## src/rtl/seg_scan_pkg.sv

```systemverilog
// Shared constants for the seven-segment scan multiplexer.
// Segment order is {g,f,e,d,c,b,a}. All values here are active-high.
package seg_scan_pkg;

    // All segments dark, internal polarity
    localparam logic [6:0] SEG_OFF = 7'h00;

    // Hex glyph table, entry [n] is the glyph for nibble n (lowercase b and d)
    localparam logic [15:0][6:0] HEX_SEG = {
        7'h71, 7'h79, 7'h5E, 7'h39, 7'h7C, 7'h77, 7'h6F, 7'h7F,
        7'h07, 7'h7D, 7'h6D, 7'h66, 7'h4F, 7'h5B, 7'h06, 7'h3F
    };

    // Slot phase: anti-ghosting blank window, then digit display window
    typedef enum logic {
        SLOT_BLANK = 1'b0,
        SLOT_SHOW  = 1'b1
    } slot_state_e;

    // Glyph lookup
    function automatic logic [6:0] hex_to_seg(input logic [3:0] nib);
        return HEX_SEG[nib];
    endfunction

endpackage

```

## src/rtl/seg_hex_decode.sv

```systemverilog
// Combinational hex nibble to active-high seven-segment glyph.
module seg_hex_decode
    import seg_scan_pkg::*;
(
    input  logic [3:0] nib,
    output logic [6:0] seg_c
);

    // Table lookup
    always_comb begin
        seg_c = hex_to_seg(nib);
    end

endmodule

```

## src/rtl/seg_scan_mux.sv

```systemverilog
// Time-multiplexed seven-segment display scanner.
// Each digit slot lasts TICK_DIV cycles: BLANK_CYCLES dark, then the digit.
// Digit data is snapshotted at the start of every frame so a frame never
// mixes old and new values.
// Optional build macro SEG_SCAN_LZS_EN enables leading-zero suppression.
module seg_scan_mux
    import seg_scan_pkg::*;
#(
    parameter int unsigned NUM_DIGITS   = 8,
    parameter int unsigned TICK_DIV     = 100000,
    parameter int unsigned BLANK_CYCLES = 16,
    parameter int unsigned ACTIVE_LOW   = 1
) (
    input  logic                          clk,
    input  logic                          rst,
    input  logic                          en,
    input  logic [4*NUM_DIGITS-1:0]       data,
    input  logic [NUM_DIGITS-1:0]         dp_in,
    output logic [NUM_DIGITS-1:0]         an,
    output logic [6:0]                    seg,
    output logic                          dp,
    output logic [((NUM_DIGITS > 1) ? $clog2(NUM_DIGITS) : 1)-1:0] digit_idx,
    output logic                          frame_done
);

    localparam int unsigned IDX_W = (NUM_DIGITS > 1) ? $clog2(NUM_DIGITS) : 1;
    localparam int unsigned PSC_W = $clog2(TICK_DIV);

    localparam logic [PSC_W-1:0] PSC_LAST   = PSC_W'(TICK_DIV - 1);
    localparam logic [PSC_W-1:0] BLANK_LAST = PSC_W'(BLANK_CYCLES - 1);
    localparam logic [IDX_W-1:0] IDX_LAST   = IDX_W'(NUM_DIGITS - 1);
    localparam logic             POL        = (ACTIVE_LOW != 0);

    logic [PSC_W-1:0]               psc_q;
    logic                           psc_wrap;
    logic                           last_slot;
    slot_state_e                    state_q;
    slot_state_e                    state_d;
    logic [NUM_DIGITS-1:0][3:0]     snap_q;
    logic [NUM_DIGITS-1:0]          snap_dp_q;
    logic [3:0]                     cur_nib;
    logic [6:0]                     dec_seg;
    logic [NUM_DIGITS-1:0]          keep_c;
    logic [NUM_DIGITS-1:0]          an_c;
    logic [6:0]                     seg_c;
    logic                           dp_c;
    logic                           fd_c;

    assign psc_wrap  = (psc_q == PSC_LAST);
    assign last_slot = (digit_idx == IDX_LAST);

    // Prescaler and slot index; disable parks both at the start of slot 0
    always_ff @(posedge clk) begin
        if (rst || !en) begin
            psc_q     <= '0;
            digit_idx <= '0;
        end else if (psc_wrap) begin
            psc_q     <= '0;
            digit_idx <= last_slot ? '0 : digit_idx + IDX_W'(1);
        end else begin
            psc_q     <= psc_q + PSC_W'(1);
        end
    end

    // Frame snapshot, captured on the first cycle of slot 0
    always_ff @(posedge clk) begin
        if (rst) begin
            snap_q    <= '0;
            snap_dp_q <= '0;
        end else if (en && (psc_q == '0) && (digit_idx == '0)) begin
            snap_q    <= data;
            snap_dp_q <= dp_in;
        end
    end

    // Slot FSM state register
    always_ff @(posedge clk) begin
        if (rst) begin
            state_q <= SLOT_BLANK;
        end else begin
            state_q <= state_d;
        end
    end

    // Slot FSM next state: leave BLANK after the blank window, return on slot wrap
    always_comb begin
        state_d = state_q;
        if (!en) begin
            state_d = SLOT_BLANK;
        end else begin
            case (state_q)
                SLOT_BLANK: if (psc_q == BLANK_LAST) state_d = SLOT_SHOW;
                SLOT_SHOW:  if (psc_wrap)            state_d = SLOT_BLANK;
                default:                             state_d = SLOT_BLANK;
            endcase
        end
    end

    assign cur_nib = snap_q[digit_idx];

    seg_hex_decode u_dec (
        .nib   (cur_nib),
        .seg_c (dec_seg)
    );

`ifdef SEG_SCAN_LZS_EN
    logic nz_above;

    // Digits above the top non-zero nibble stay dark unless their dp is set
    always_comb begin
        nz_above = 1'b0;
        keep_c   = '0;
        for (int i = int'(NUM_DIGITS) - 1; i >= 0; i--) begin
            nz_above  = nz_above | (snap_q[i] != 4'h0);
            keep_c[i] = nz_above | snap_dp_q[i] | (i == 0);
        end
    end
`else
    // Every digit is shown
    assign keep_c = '1;
`endif

    // Output decode from current FSM state, internal active-high polarity
    always_comb begin
        an_c  = '0;
        seg_c = SEG_OFF;
        dp_c  = 1'b0;
        fd_c  = en && psc_wrap && last_slot;
        if (en && (state_q == SLOT_SHOW)) begin
            an_c[digit_idx] = keep_c[digit_idx];
            seg_c           = dec_seg;
            dp_c            = snap_dp_q[digit_idx];
        end
    end

    // Registered pins with board polarity applied
    always_ff @(posedge clk) begin
        if (rst) begin
            an         <= {NUM_DIGITS{POL}};
            seg        <= SEG_OFF ^ {7{POL}};
            dp         <= POL;
            frame_done <= 1'b0;
        end else begin
            an         <= an_c ^ {NUM_DIGITS{POL}};
            seg        <= seg_c ^ {7{POL}};
            dp         <= dp_c ^ POL;
            frame_done <= fd_c;
        end
    end

endmodule

```

## config.mk

```make
export PLATFORM = asap7
export DESIGN_NAME = seg_scan_mux
export DESIGN_NICKNAME = d
export VERILOG_FILES = /design/src/rtl/seg_scan_pkg.sv /design/src/rtl/seg_hex_decode.sv /design/src/rtl/seg_scan_mux.sv
export SDC_FILE = /design/constraint.sdc
export NUM_CORES = 1
export LEC_CHECK = 0
export ABC_CLOCK_PERIOD_IN_PS = 230
export BUFFER_PORTS_ARGS = -buffer_cell BUFx3_ASAP7_75t_R
export CAP_MARGIN = 15
export CORE_MARGIN = 1
export CORE_UTILIZATION = 51
export CORNER = BC
export CTS_CLUSTER_DIAMETER = 40
export DETAILED_ROUTE_END_ITERATION = 12
export GPL_ROUTABILITY_DRIVEN = 1
export PLACE_DENSITY = 0.8
export SLEW_MARGIN = 10
export SYNTH_ARGS = -nofsm -noshare
export SYNTH_HDL_FRONTEND = slang
export SYNTH_SLANG_ARGS = --single-unit
```

## constraint.sdc

```tcl
# times in ps, capacitances in fF
create_clock -name clk -period 230 [get_ports clk]
set_input_delay 23 -clock clk [delete_from_list [all_inputs] [get_ports clk]]
set_output_delay 23 -clock clk [all_outputs]
set_load 0.5 [all_outputs]
```

==> flow_summary.yaml, run 1 <==
outcome:
  status: "finished clean"
finish:
  diodes: 0
  final_common_cell: "BUFx3"
  final_cell_mix: "BUFx3, DFFHQNx1, NAND2x1"
  synthToLayoutAreaGrowth_pct: 29.2
  drive_gt1_frac: 0.493
  fin_cells: 593
  final_nets: 560
synthesis:
  yosys-top-cells-area: "DFFHQNx1, NAND2x1, OA211x2"
  syn_avg_cell_area_um2: 0.132
  synth_comb_area_leader: "simple AND/OR/NAND/NOR gates"
  synth-warning-count: 1
  synthXorXnorAreaFrac: 0.0188
  syn_inst: 388
  synthFlopType: "DFFHQNx1"
  synth_compound_gate_area_share: 0.180
  syn-num-nets: 431
  yosysUniqueCellTypes: 31
  synthArstFlopShare: 0
  synth_top_cell_area_share: 0.445
  synth_fa_ha_area_frac: 0.00257
  syn_area_um2: 51.1
  synthSimpleGateAreaFrac: 0.290
  synth-seq-cells: 78
  ys_seq_area_frac: 0.445
  post-synth-top-area-cell: "DFFHQNx1"
cts:
  path_clk_slew_ps: 28
  clkLatencyLatePin_ps: 48
  cts_root_buffer: "BUFx2"
  cts-htree-levels: 3
  cts_made_buffers: 9
  cts_tree: "done"
  clockBufferDepth: 2
  cts.sinks: 78
critical_path:
  timing.rr.start: "digit_idx[1]$_SDFFE_PP0P_"
  crit_type: "flip-flop to flip-flop"
  arrival_ps: 265
  required_ps: 269
  slowest_delay_ps: 56
  worstPathMaxFanout: 8
  cp_top_family: "compound AO/OA/AOI/OAI gates"
  reg2reg_slack_ps: 4
  reg2reg_to: "seg[2]$_SDFF_PP1_"
  crit_chain: "BUFx6f > AND2x4 > AO21x1 > AO32x1 > AO221x2 > BUFx6f > NOR2x2 > AO21x1 > AO221x1"
  critPathBufInv: 2
  critPathCaptureType: "flip-flop"
  start_kind: "flip-flop"
  crit_slowest_cell: "DFFHQNx2"
  rr_worst_depth: 9
die:
  coreArea_um2: 96.6
  ios: 63
  rows: 36
  die_area_um2: 144
  initial_utilization: 0.529
  fp.dieW_um: 12.0
  fp.dieH_um: 12.0
pwr:
  power.total_uw: 1090
  irDropWorstVdd_v: 0.00520
  p_per_area_nw_per_um2: 16500
  p_leak_uw: 0.0473
drt:
  drt-m2-wl_um: 375
  viasPerCell: 6.50
  dr.pass1.iters: 4
  ant_nets: 0
  drt-total-wl_um: 975
  routed.top_layer: "M5"
  dr_wl_m4_um: 78
  num_vias: 3853
  drt_first_iter_violations: 138
  m3_wirelength_um: 480
  drc_errors: 0
  wl_per_cell_um: 1.64
placed_design:
  gp_congestion: 0.539
  port_buffers: 62
  numPlacedInstances: 533
  dp_hpwl_um: 685
sta:
  hold_viol_final: 0
  tightest_slew_ps: 77.3
  period_needed_ps: 226
  max_freq_ghz: 4.43
  drv_slew: 0
  grt_setup_unrepaired: "yes"
  finClkSkew_ps: 3.54
  finalSetupViolCount: 0
  period_share: 0.982
  max_slew_margin: 0.758
hold_path:
  min_to: "snap_q[20]$_SDFFE_PP0P_"
  hold_class: "input port to flip-flop"
  min_from: "data[20]"
  min_path_cells: 3
global_route:
  grt_first_pass_wirelength_um: 1620
  gr-total-overflow: 0
  grt_pass1_vias: 3631
  grt_max_degree: 41
  grt_usage: 0.0832
job:
  cap_violations: 0
-- layer usage --
layer | global-route usage | vias up
M3 | 0.165 | 201
M6 | 0 | 0
M4 | 0.0282 | 37
M2 | 0.176 | 2023
M7 | 0 | -
M1 | - | 1592
M5 | 0.0379 | 0
-- worst reg2reg max path: stages, from the launching register on --
cell and delay (ps):
DFFHQNx2 56, BUFx6f 20, AND2x4 15, AO21x1 16
AO32x1 21, AO221x2 30, BUFx6f 18, NOR2x2 9
AO21x1 13, AO221x1 21
-- worst max path at each step --
stage / startpoint / to / slack (ps) / depth (start not counted)
6_report: digit_idx[1]$_SDFFE_PP0P_ / seg[2]$_SDFF_PP1_ / 4 / 9
5_1_grt: digit_idx[1]$_SDFFE_PP0P_ / seg[3]$_SDFF_PP1_ / -1 / 9
4_1_cts: digit_idx[1]$_SDFFE_PP0P_ / seg[2]$_SDFF_PP1_ / 2 / 9
3_5_place_dp: psc_q[4]$_SDFF_PP0_ / psc_q[15]$_SDFF_PP0_ / -7 / 7
3_3_place_gp: psc_q[4]$_SDFF_PP0_ / psc_q[15]$_SDFF_PP0_ / -5 / 7
2_1_floorplan: psc_q[0]$_SDFF_PP0_ / psc_q[15]$_SDFF_PP0_ / -23 / 7
-- sequential cells by signal, summed over array words and instances, names as in the netlist --
name,cells
snap_dp_q,8
state_q,1
snap_q,32
frame_done,1
psc_q,17
digit_idx,3
dp,1
seg,7
an,8
-- power by group --
group	switching (µW)	internal (µW)	total, µW
clock network	175	191	366
registers	17.4	536	553
logic	67.7	102	170
total	260	829	1090
-- kinds of logic (layout without fill, tap and decap cells) --
logic type,after synthesis,count (layout)
flip-flops,78,78
AO/OA/AOI/OAI,83,83
XOR/XNOR,6,6
AND/OR/NAND/NOR,165,165
adder cells (fa/ha/maj),1,1
buffers and inverters,55,188
-- synth_stat cells (2+ instances only) --
cell type and n:
DFFHQNx1 78, NAND2x1 58, OA211x2 43, AND2x2 28, AND3x1 28, INVx1 27
AO21x1 26, BUFx2 24, OR3x1 16, NOR2x1 10, OR4x1 9, OR2x2 7
AO221x1 6, AND4x1 4, XNOR2x2 4, BUFx3 2, INVx2 2, OAI21x1 2
XOR2x2 2
-- layout make-up --
cell class	count	area, µm²
Inverter	29	1.30
Multi-Input combinational cell	255	25.4
Clock inverter	1	0.0729
Timing Repair Buffer	144	12.6
Tap cell	72	2.10
Sequential cell	78	22.8
Fill cell	485	30.6
Clock buffer	14	1.79
-- metrics by stage --
step | area (µm²) | hold WS, ps | util | TNS, ps | setup WS (ps)
CTS | 65.5 | 2.89 | 0.679 | 0 | 2.39
finish | 66.0 | 4.02 | 0.683 | 0 | 4.18
floorplan | 51.1 | 34.1 | - | -38.2 | -23.5
detailed placement | 60.6 | 44.6 | 0.627 | -7.39 | -7.39
global placement | 60.6 | 44.5 | 0.627 | -4.98 | -4.98
global route | 66.0 | 0.691 | 0.683 | -3.20 | -1.32
-- what timing repair did --
action,in CTS,in global routing
endpoints found under the setup margin,1,7
endpoints found under the hold margin,40,0
pin swaps,1,3
hold buffers,40,0
setup buffers,2,2
gates resized for setup,0,7
gates cloned,0,1
No activity file was read; power rests on OpenSTA's default activity.
==> inputs of run 2 (changes only) <==
--- a/config.mk
+++ b/config.mk
@@ -6,5 +6,5 @@
 export NUM_CORES = 1
 export LEC_CHECK = 0
-export ABC_CLOCK_PERIOD_IN_PS = 230
+export ABC_CLOCK_PERIOD_IN_PS = 180
 export BUFFER_PORTS_ARGS = -buffer_cell BUFx3_ASAP7_75t_R
 export CAP_MARGIN = 15
==> constraint.sdc (replaced) <==
# times in ps, capacitances in fF
create_clock -name clk -period 180 [get_ports clk]
set_input_delay 36 -clock clk [delete_from_list [all_inputs] [get_ports clk]]
set_output_delay 36 -clock clk [all_outputs]
set_load 0.5 [all_outputs]
==> run 2 against run 1 <==
Worst setup slack worse by 53 ps. Largest power group unchanged. Global-route usage is 0.71 points higher. Cell area increased by 7.3%. Wire length increased by 8.4%. The run now ends with negative setup slack unresolved. Largest cell class unchanged.
==> flow_summary.yaml, run 2 (synthesized netlist as in run 1, its figures left out) <==
outcome:
  status: "finished with violations"
  violations: "negative setup slack"
critical_path:
  worstPathMaxFanout: 8
  slowest_delay_ps: 49
  timing.critical_path.mode_cell: "BUFx6f"
  rr_worst_depth: 8
  crit_type: "flip-flop to flip-flop"
  crit_chain: "BUFx6f > BUFx6f > OA211x2 > OR4x1 > NAND2x2 > XNOR2x2 > AO21x1 > AO221x1"
  crit_slowest_cell: "DFFHQNx1"
  required_ps: 228
  cp_top_family: "compound AO/OA/AOI/OAI gates"
  path_depth: 8
  critPathBufInv: 2
  start_kind: "flip-flop"
  critPathCaptureType: "flip-flop"
  arrival_ps: 277
cts:
  cts.sinks: 78
  cts_root_buffer: "BUFx2"
  path_clk_slew_ps: 30
  cts_tree: "done"
  clockBufferDepth: 2
  clkLatencyLatePin_ps: 49
  cts-htree-levels: 3
  cts_made_buffers: 9
drt:
  ant_nets: 0
  num_vias: 3939
  drc_errors: 0
  drt-total-wl_um: 1060
  wl_per_cell_um: 1.71
  viasPerCell: 6.37
  drt_first_iter_violations: 109
  dr.pass1.iters: 4
finish:
  synthToLayoutAreaGrowth_pct: 38.6
  drive_gt1_frac: 0.538
  largestRegisters: "snap_q: 32 flops, psc_q: 17 flops"
  final_cell_mix: "BUFx3, DFFHQNx1, NAND2x1"
  diodes: 0
  largest_reg_flops: 32
  final_core_util: 0.733
  final_cell_area_um2: 70.8
  final_common_cell: "BUFx3"
  regMostFlops: "snap_q"
  final_nets: 584
die:
  initial_utilization: 0.529
  die_area_um2: 144
  fp.dieW_um: 12.0
  coreArea_um2: 96.6
  ios: 63
  rows: 36
  fp.dieH_um: 12.0
global_route:
  gr-total-overflow: 0
  grt_first_pass_wirelength_um: 1730
  grt_max_degree: 41
  grt_usage: 0.0903
  grt_pass1_vias: 3840
hold_path:
  min_path_cells: 2
  hold_class: "input port to flip-flop"
sta:
  tightest_slew_ps: 76.4
  fin_ws_ps: -48.9
  max_slew_margin: 0.761
  finalSetupViolCount: 69
  period_needed_ps: 229
  period_share: 1.27
  hold_viol_final: 0
  finClkSkew_ps: 4.72
  grt_setup_unrepaired: "yes"
  max_freq_ghz: 4.37
  drv_slew: 0
  finalSetupTns_ps: -1920
job:
  cap_violations: 0
pwr:
  switching_share: 0.249
  seqPwrFrac: 0.494
  combPwrFrac: 0.177
  pwr-share-clk: 0.329
  irDropWorstVdd_v: 0.00691
  power_switching_uw: 356
  p_per_area_nw_per_um2: 20200
  p_leak_uw: 0.0556
  p_int_uw: 1070
placed_design:
  dp_hpwl_um: 704
  place_area_um2: 63.8
  gp_congestion: 0.542
  port_buffers: 62
==> run 2: worst paths after layout <==
check | to | slack (ps) | start
hold / removal | snap_q[15]$_SDFFE_PP0P_ | 3 | data[15]
hold reg to reg | psc_q[9]$_SDFF_PP0_ | 51 | psc_q[9]$_SDFF_PP0_
setup reg to reg | seg[0]$_SDFF_PP1_ | -49 | digit_idx[1]$_SDFFE_PP0P_
setup / recovery | seg[0]$_SDFF_PP1_ | -49 | digit_idx[1]$_SDFFE_PP0P_
==> run 2: final cells by class <==
| class | count | area, µm² |
|---|---|---|
| multi-input cells | 257 | 26.8 |
| fillers | 458 | 25.8 |
| flip-flops and latches | 78 | 22.8 |
| repair buffers | 166 | 15.9 |
| well taps | 72 | 2.10 |
| clock buffers | 13 | 1.63 |
| inverters | 29 | 1.36 |
| clock inverters | 3 | 0.248 |
==> run 2: timing repair <==
action | in CTS | in global routing
hold buffers | 0 | 7
pin swaps | 28 | 18
gates resized for setup | 39 | 12
gates cloned | 8 | 0
setup endpoints to repair | 67 | 70
setup buffers | 16 | 4
endpoints found under the hold margin | 0 | 7
==> run 2: routing by layer <==
| layer | vias up | global-route usage | wire length [µm] |
|---|---|---|---|
| M1 | 1643 | - | - |
| M2 | 2056 | 0.196 | 402 |
| M3 | 200 | 0.178 | 517 |
| M4 | 40 | 0.0318 | 93 |
| M5 | 0 | 0.0376 | 43 |
| M6 | 0 | 0 | 0 |
| M7 | - | 0 | 0 |
==> run 2: power groups by stage <==
stage               Sequential [µW]  Clock, µW  Combinational [µW]
CTS                             705        473                 242
global route                    708        490                 261
floorplan                       730          0                 154
global placement                730          0                 219
detailed placement              730          0                 222
finish                          706        471                 253
==> run 2: through the flow <==
step	setup slack, ps	total power [µW]	std cells	hold WS (ps)
3_3_place_gp	-48.5	950	568	47.1
5_1_grt	-52.8	1460	618	-0.248
3_5_place_dp	-51.2	952	568	48.8
4_1_cts	-44.9	1420	608	2.10
6_report	-48.9	1430	618	3.18
2_1_floorplan	-73.3	885	388	44.3
==> inputs of run 3 (changes only) <==
SETUP_SLACK_MARGIN = 20.0   (was unset)
==> run 3 against run 2 <==
The run still ends with negative setup slack unresolved. Combinational power barely moved. Total power fell by 6.3%. Final cell count did not move. Clock power fell by 19%. Worst setup slack got worse by 4.4 ps. First-iteration DRC count fell by 28%. Non-clock buffer count fell by 1. Sequential power barely moved. Largest power group unchanged. Register-to-register slack got worse by 4 ps. Global-route usage rose by 0.59 points. Largest cell class unchanged. Critical endpoint is now seg[3]$_SDFF_PP1_. Sequential share of layout area rose by 0.074 points. Maximum frequency fell by 1.9%.
==> flow_summary.yaml, run 3 (synthesized netlist as in run 1, its figures left out) <==
sta:
  hold_viol_final: 0
  drv_slew: 0
  finClkSkew_ps: 5.85
  period_share: 1.30
  grt_setup_unrepaired: "yes"
  tightest_slew_ps: 71.3
  max_freq_ghz: 4.29
  max_slew_margin: 0.777
  finalSetupViolCount: 70
  fin_ws_ps: -53.3
  period_needed_ps: 233
finish:
  fill_cells: 441
  regMostFlops: "snap_q"
  largestRegisters: "snap_q: 32 flops, psc_q: 17 flops"
  synthToLayoutAreaGrowth_pct: 38.4
  final_common_cell: "BUFx3"
  largest_reg_flops: 32
  final_nets: 584
  final_cell_mix: "BUFx3, DFFHQNx1, NAND2x1"
  final_cell_area_um2: 70.7
  drive_gt1_frac: 0.535
  diodes: 0
global_route:
  grt_first_pass_wirelength_um: 1830
  grt_max_degree: 41
  grt_pass1_vias: 3910
  grt_usage: 0.0962
  gr-total-overflow: 0
critical_path:
  crit_start: "digit_idx[1]$_SDFFE_PP0P_"
  critPathCaptureType: "flip-flop"
  crit_slowest_cell: "DFFHQNx2"
  arrival_ps: 273
  crit_chain: "BUFx6f > AND2x4 > AO21x1 > AO32x1 > AO221x1 > BUFx6f > NOR2x2 > AO221x1 > AO21x1"
  required_ps: 220
  worstPathMaxFanout: 5
  slowest_delay_ps: 54
  timing.rr.start: "digit_idx[1]$_SDFFE_PP0P_"
  start_kind: "flip-flop"
  critPathBufInv: 2
  cp_top_family: "compound AO/OA/AOI/OAI gates"
  crit_type: "flip-flop to flip-flop"
outcome:
  status: "finished with violations"
  violations: "negative setup slack"
die:
  die_area_um2: 144
  fp.dieH_um: 12.0
  initial_utilization: 0.529
  coreArea_um2: 96.6
  rows: 36
  ios: 63
  fp.dieW_um: 12.0
hold_path:
  min_from: "data[22]"
  hold_class: "input port to flip-flop"
cts:
  clockBufferDepth: 2
  cts_root_buffer: "BUFx2"
  cts-htree-levels: 3
  cts.sinks: 78
  cts_made_buffers: 9
  clkLatencyLatePin_ps: 49
  cts_tree: "done"
  path_clk_slew_ps: 31
job:
  cap_violations: 0
placed_design:
  dp_hpwl_um: 706
  dp_worst_setup_slack_ps: -51.6
  gp_congestion: 0.535
  port_buffers: 62
  place_area_um2: 63.9
drt:
  wl_per_cell_um: 1.81
  dr.pass1.iters: 4
  ant_nets: 0
  drt_first_iter_violations: 79
  viasPerCell: 6.67
  drc_errors: 0
  num_vias: 4123
  drt-total-wl_um: 1120
pwr:
  p_leak_uw: 0.0557
  irDropWorstVdd_v: 0.00721
  p_per_area_nw_per_um2: 19000
## run 3: cell types whose count changed in the layout (fill, tap and decap cells not counted), moves of 2 or more
cell     previous run  this run
BUFx4f              1         4
NAND2x2             9         5
BUFx6f             23        31
BUFx2              20        14
NAND2x1            49        53
BUFx3             131       129
## run 3: final timing paths
check                            end  slack [ps]  depth (start not counted)
max                seg[3]$_SDFF_PP1_         -53                          9
min          snap_q[22]$_SDFFE_PP0P_           4                          2
max reg2reg        seg[3]$_SDFF_PP1_         -53                          9
min reg2reg      psc_q[9]$_SDFF_PP0_          50                          2
## run 3: what timing repair did
item	CTS	global route
resized for setup	56	12
hold endpoints to repair	0	1
hold buffers	0	1
pin swaps	29	13
cloned	14	0
setup endpoints to repair	70	74
setup buffers	11	6
## run 3: per-stage QoR
stage	total power [µW]	util	TNS, ps	cells	hold WS [ps]
2_1_floorplan	885	-	-1613	388	44.3
3_3_place_gp	948	0.662	-1625	570	49.4
3_5_place_dp	950	0.662	-1680	570	49.4
4_1_cts	1330	0.720	-1535	611	3.11
5_1_grt	1370	0.732	-1980	618	0.317
6_report	1340	0.732	-1694	618	3.59
## run 3: final cells by class
class	count	area, µm²	share of cell area
Clock buffer	14	1.31	0.0186
Inverter	29	1.39	0.0196
Timing Repair inverter	1	0.0875	0.00124
Sequential cell	78	22.8	0.323
Clock inverter	2	0.146	0.00206
Tap cell	72	2.10	0.0297
Multi-Input combinational cell	257	26.6	0.377
Timing Repair Buffer	165	16.2	0.229
## run 3: routing by layer
metal,routed length (µm),GRT usage,up-vias
M5,41,0.0345,0
M1,-,-,1643
M7,0,0,-
M2,411,0.219,2161
M4,117,0.0293,46
M6,0,0,0
M3,550,0.188,273
## run 3: power breakdown
group          switching [µW]  internal [µW]  total (µW)
registers                20.7            685         706
clock network             225            157         382
logic                    98.2            154         252
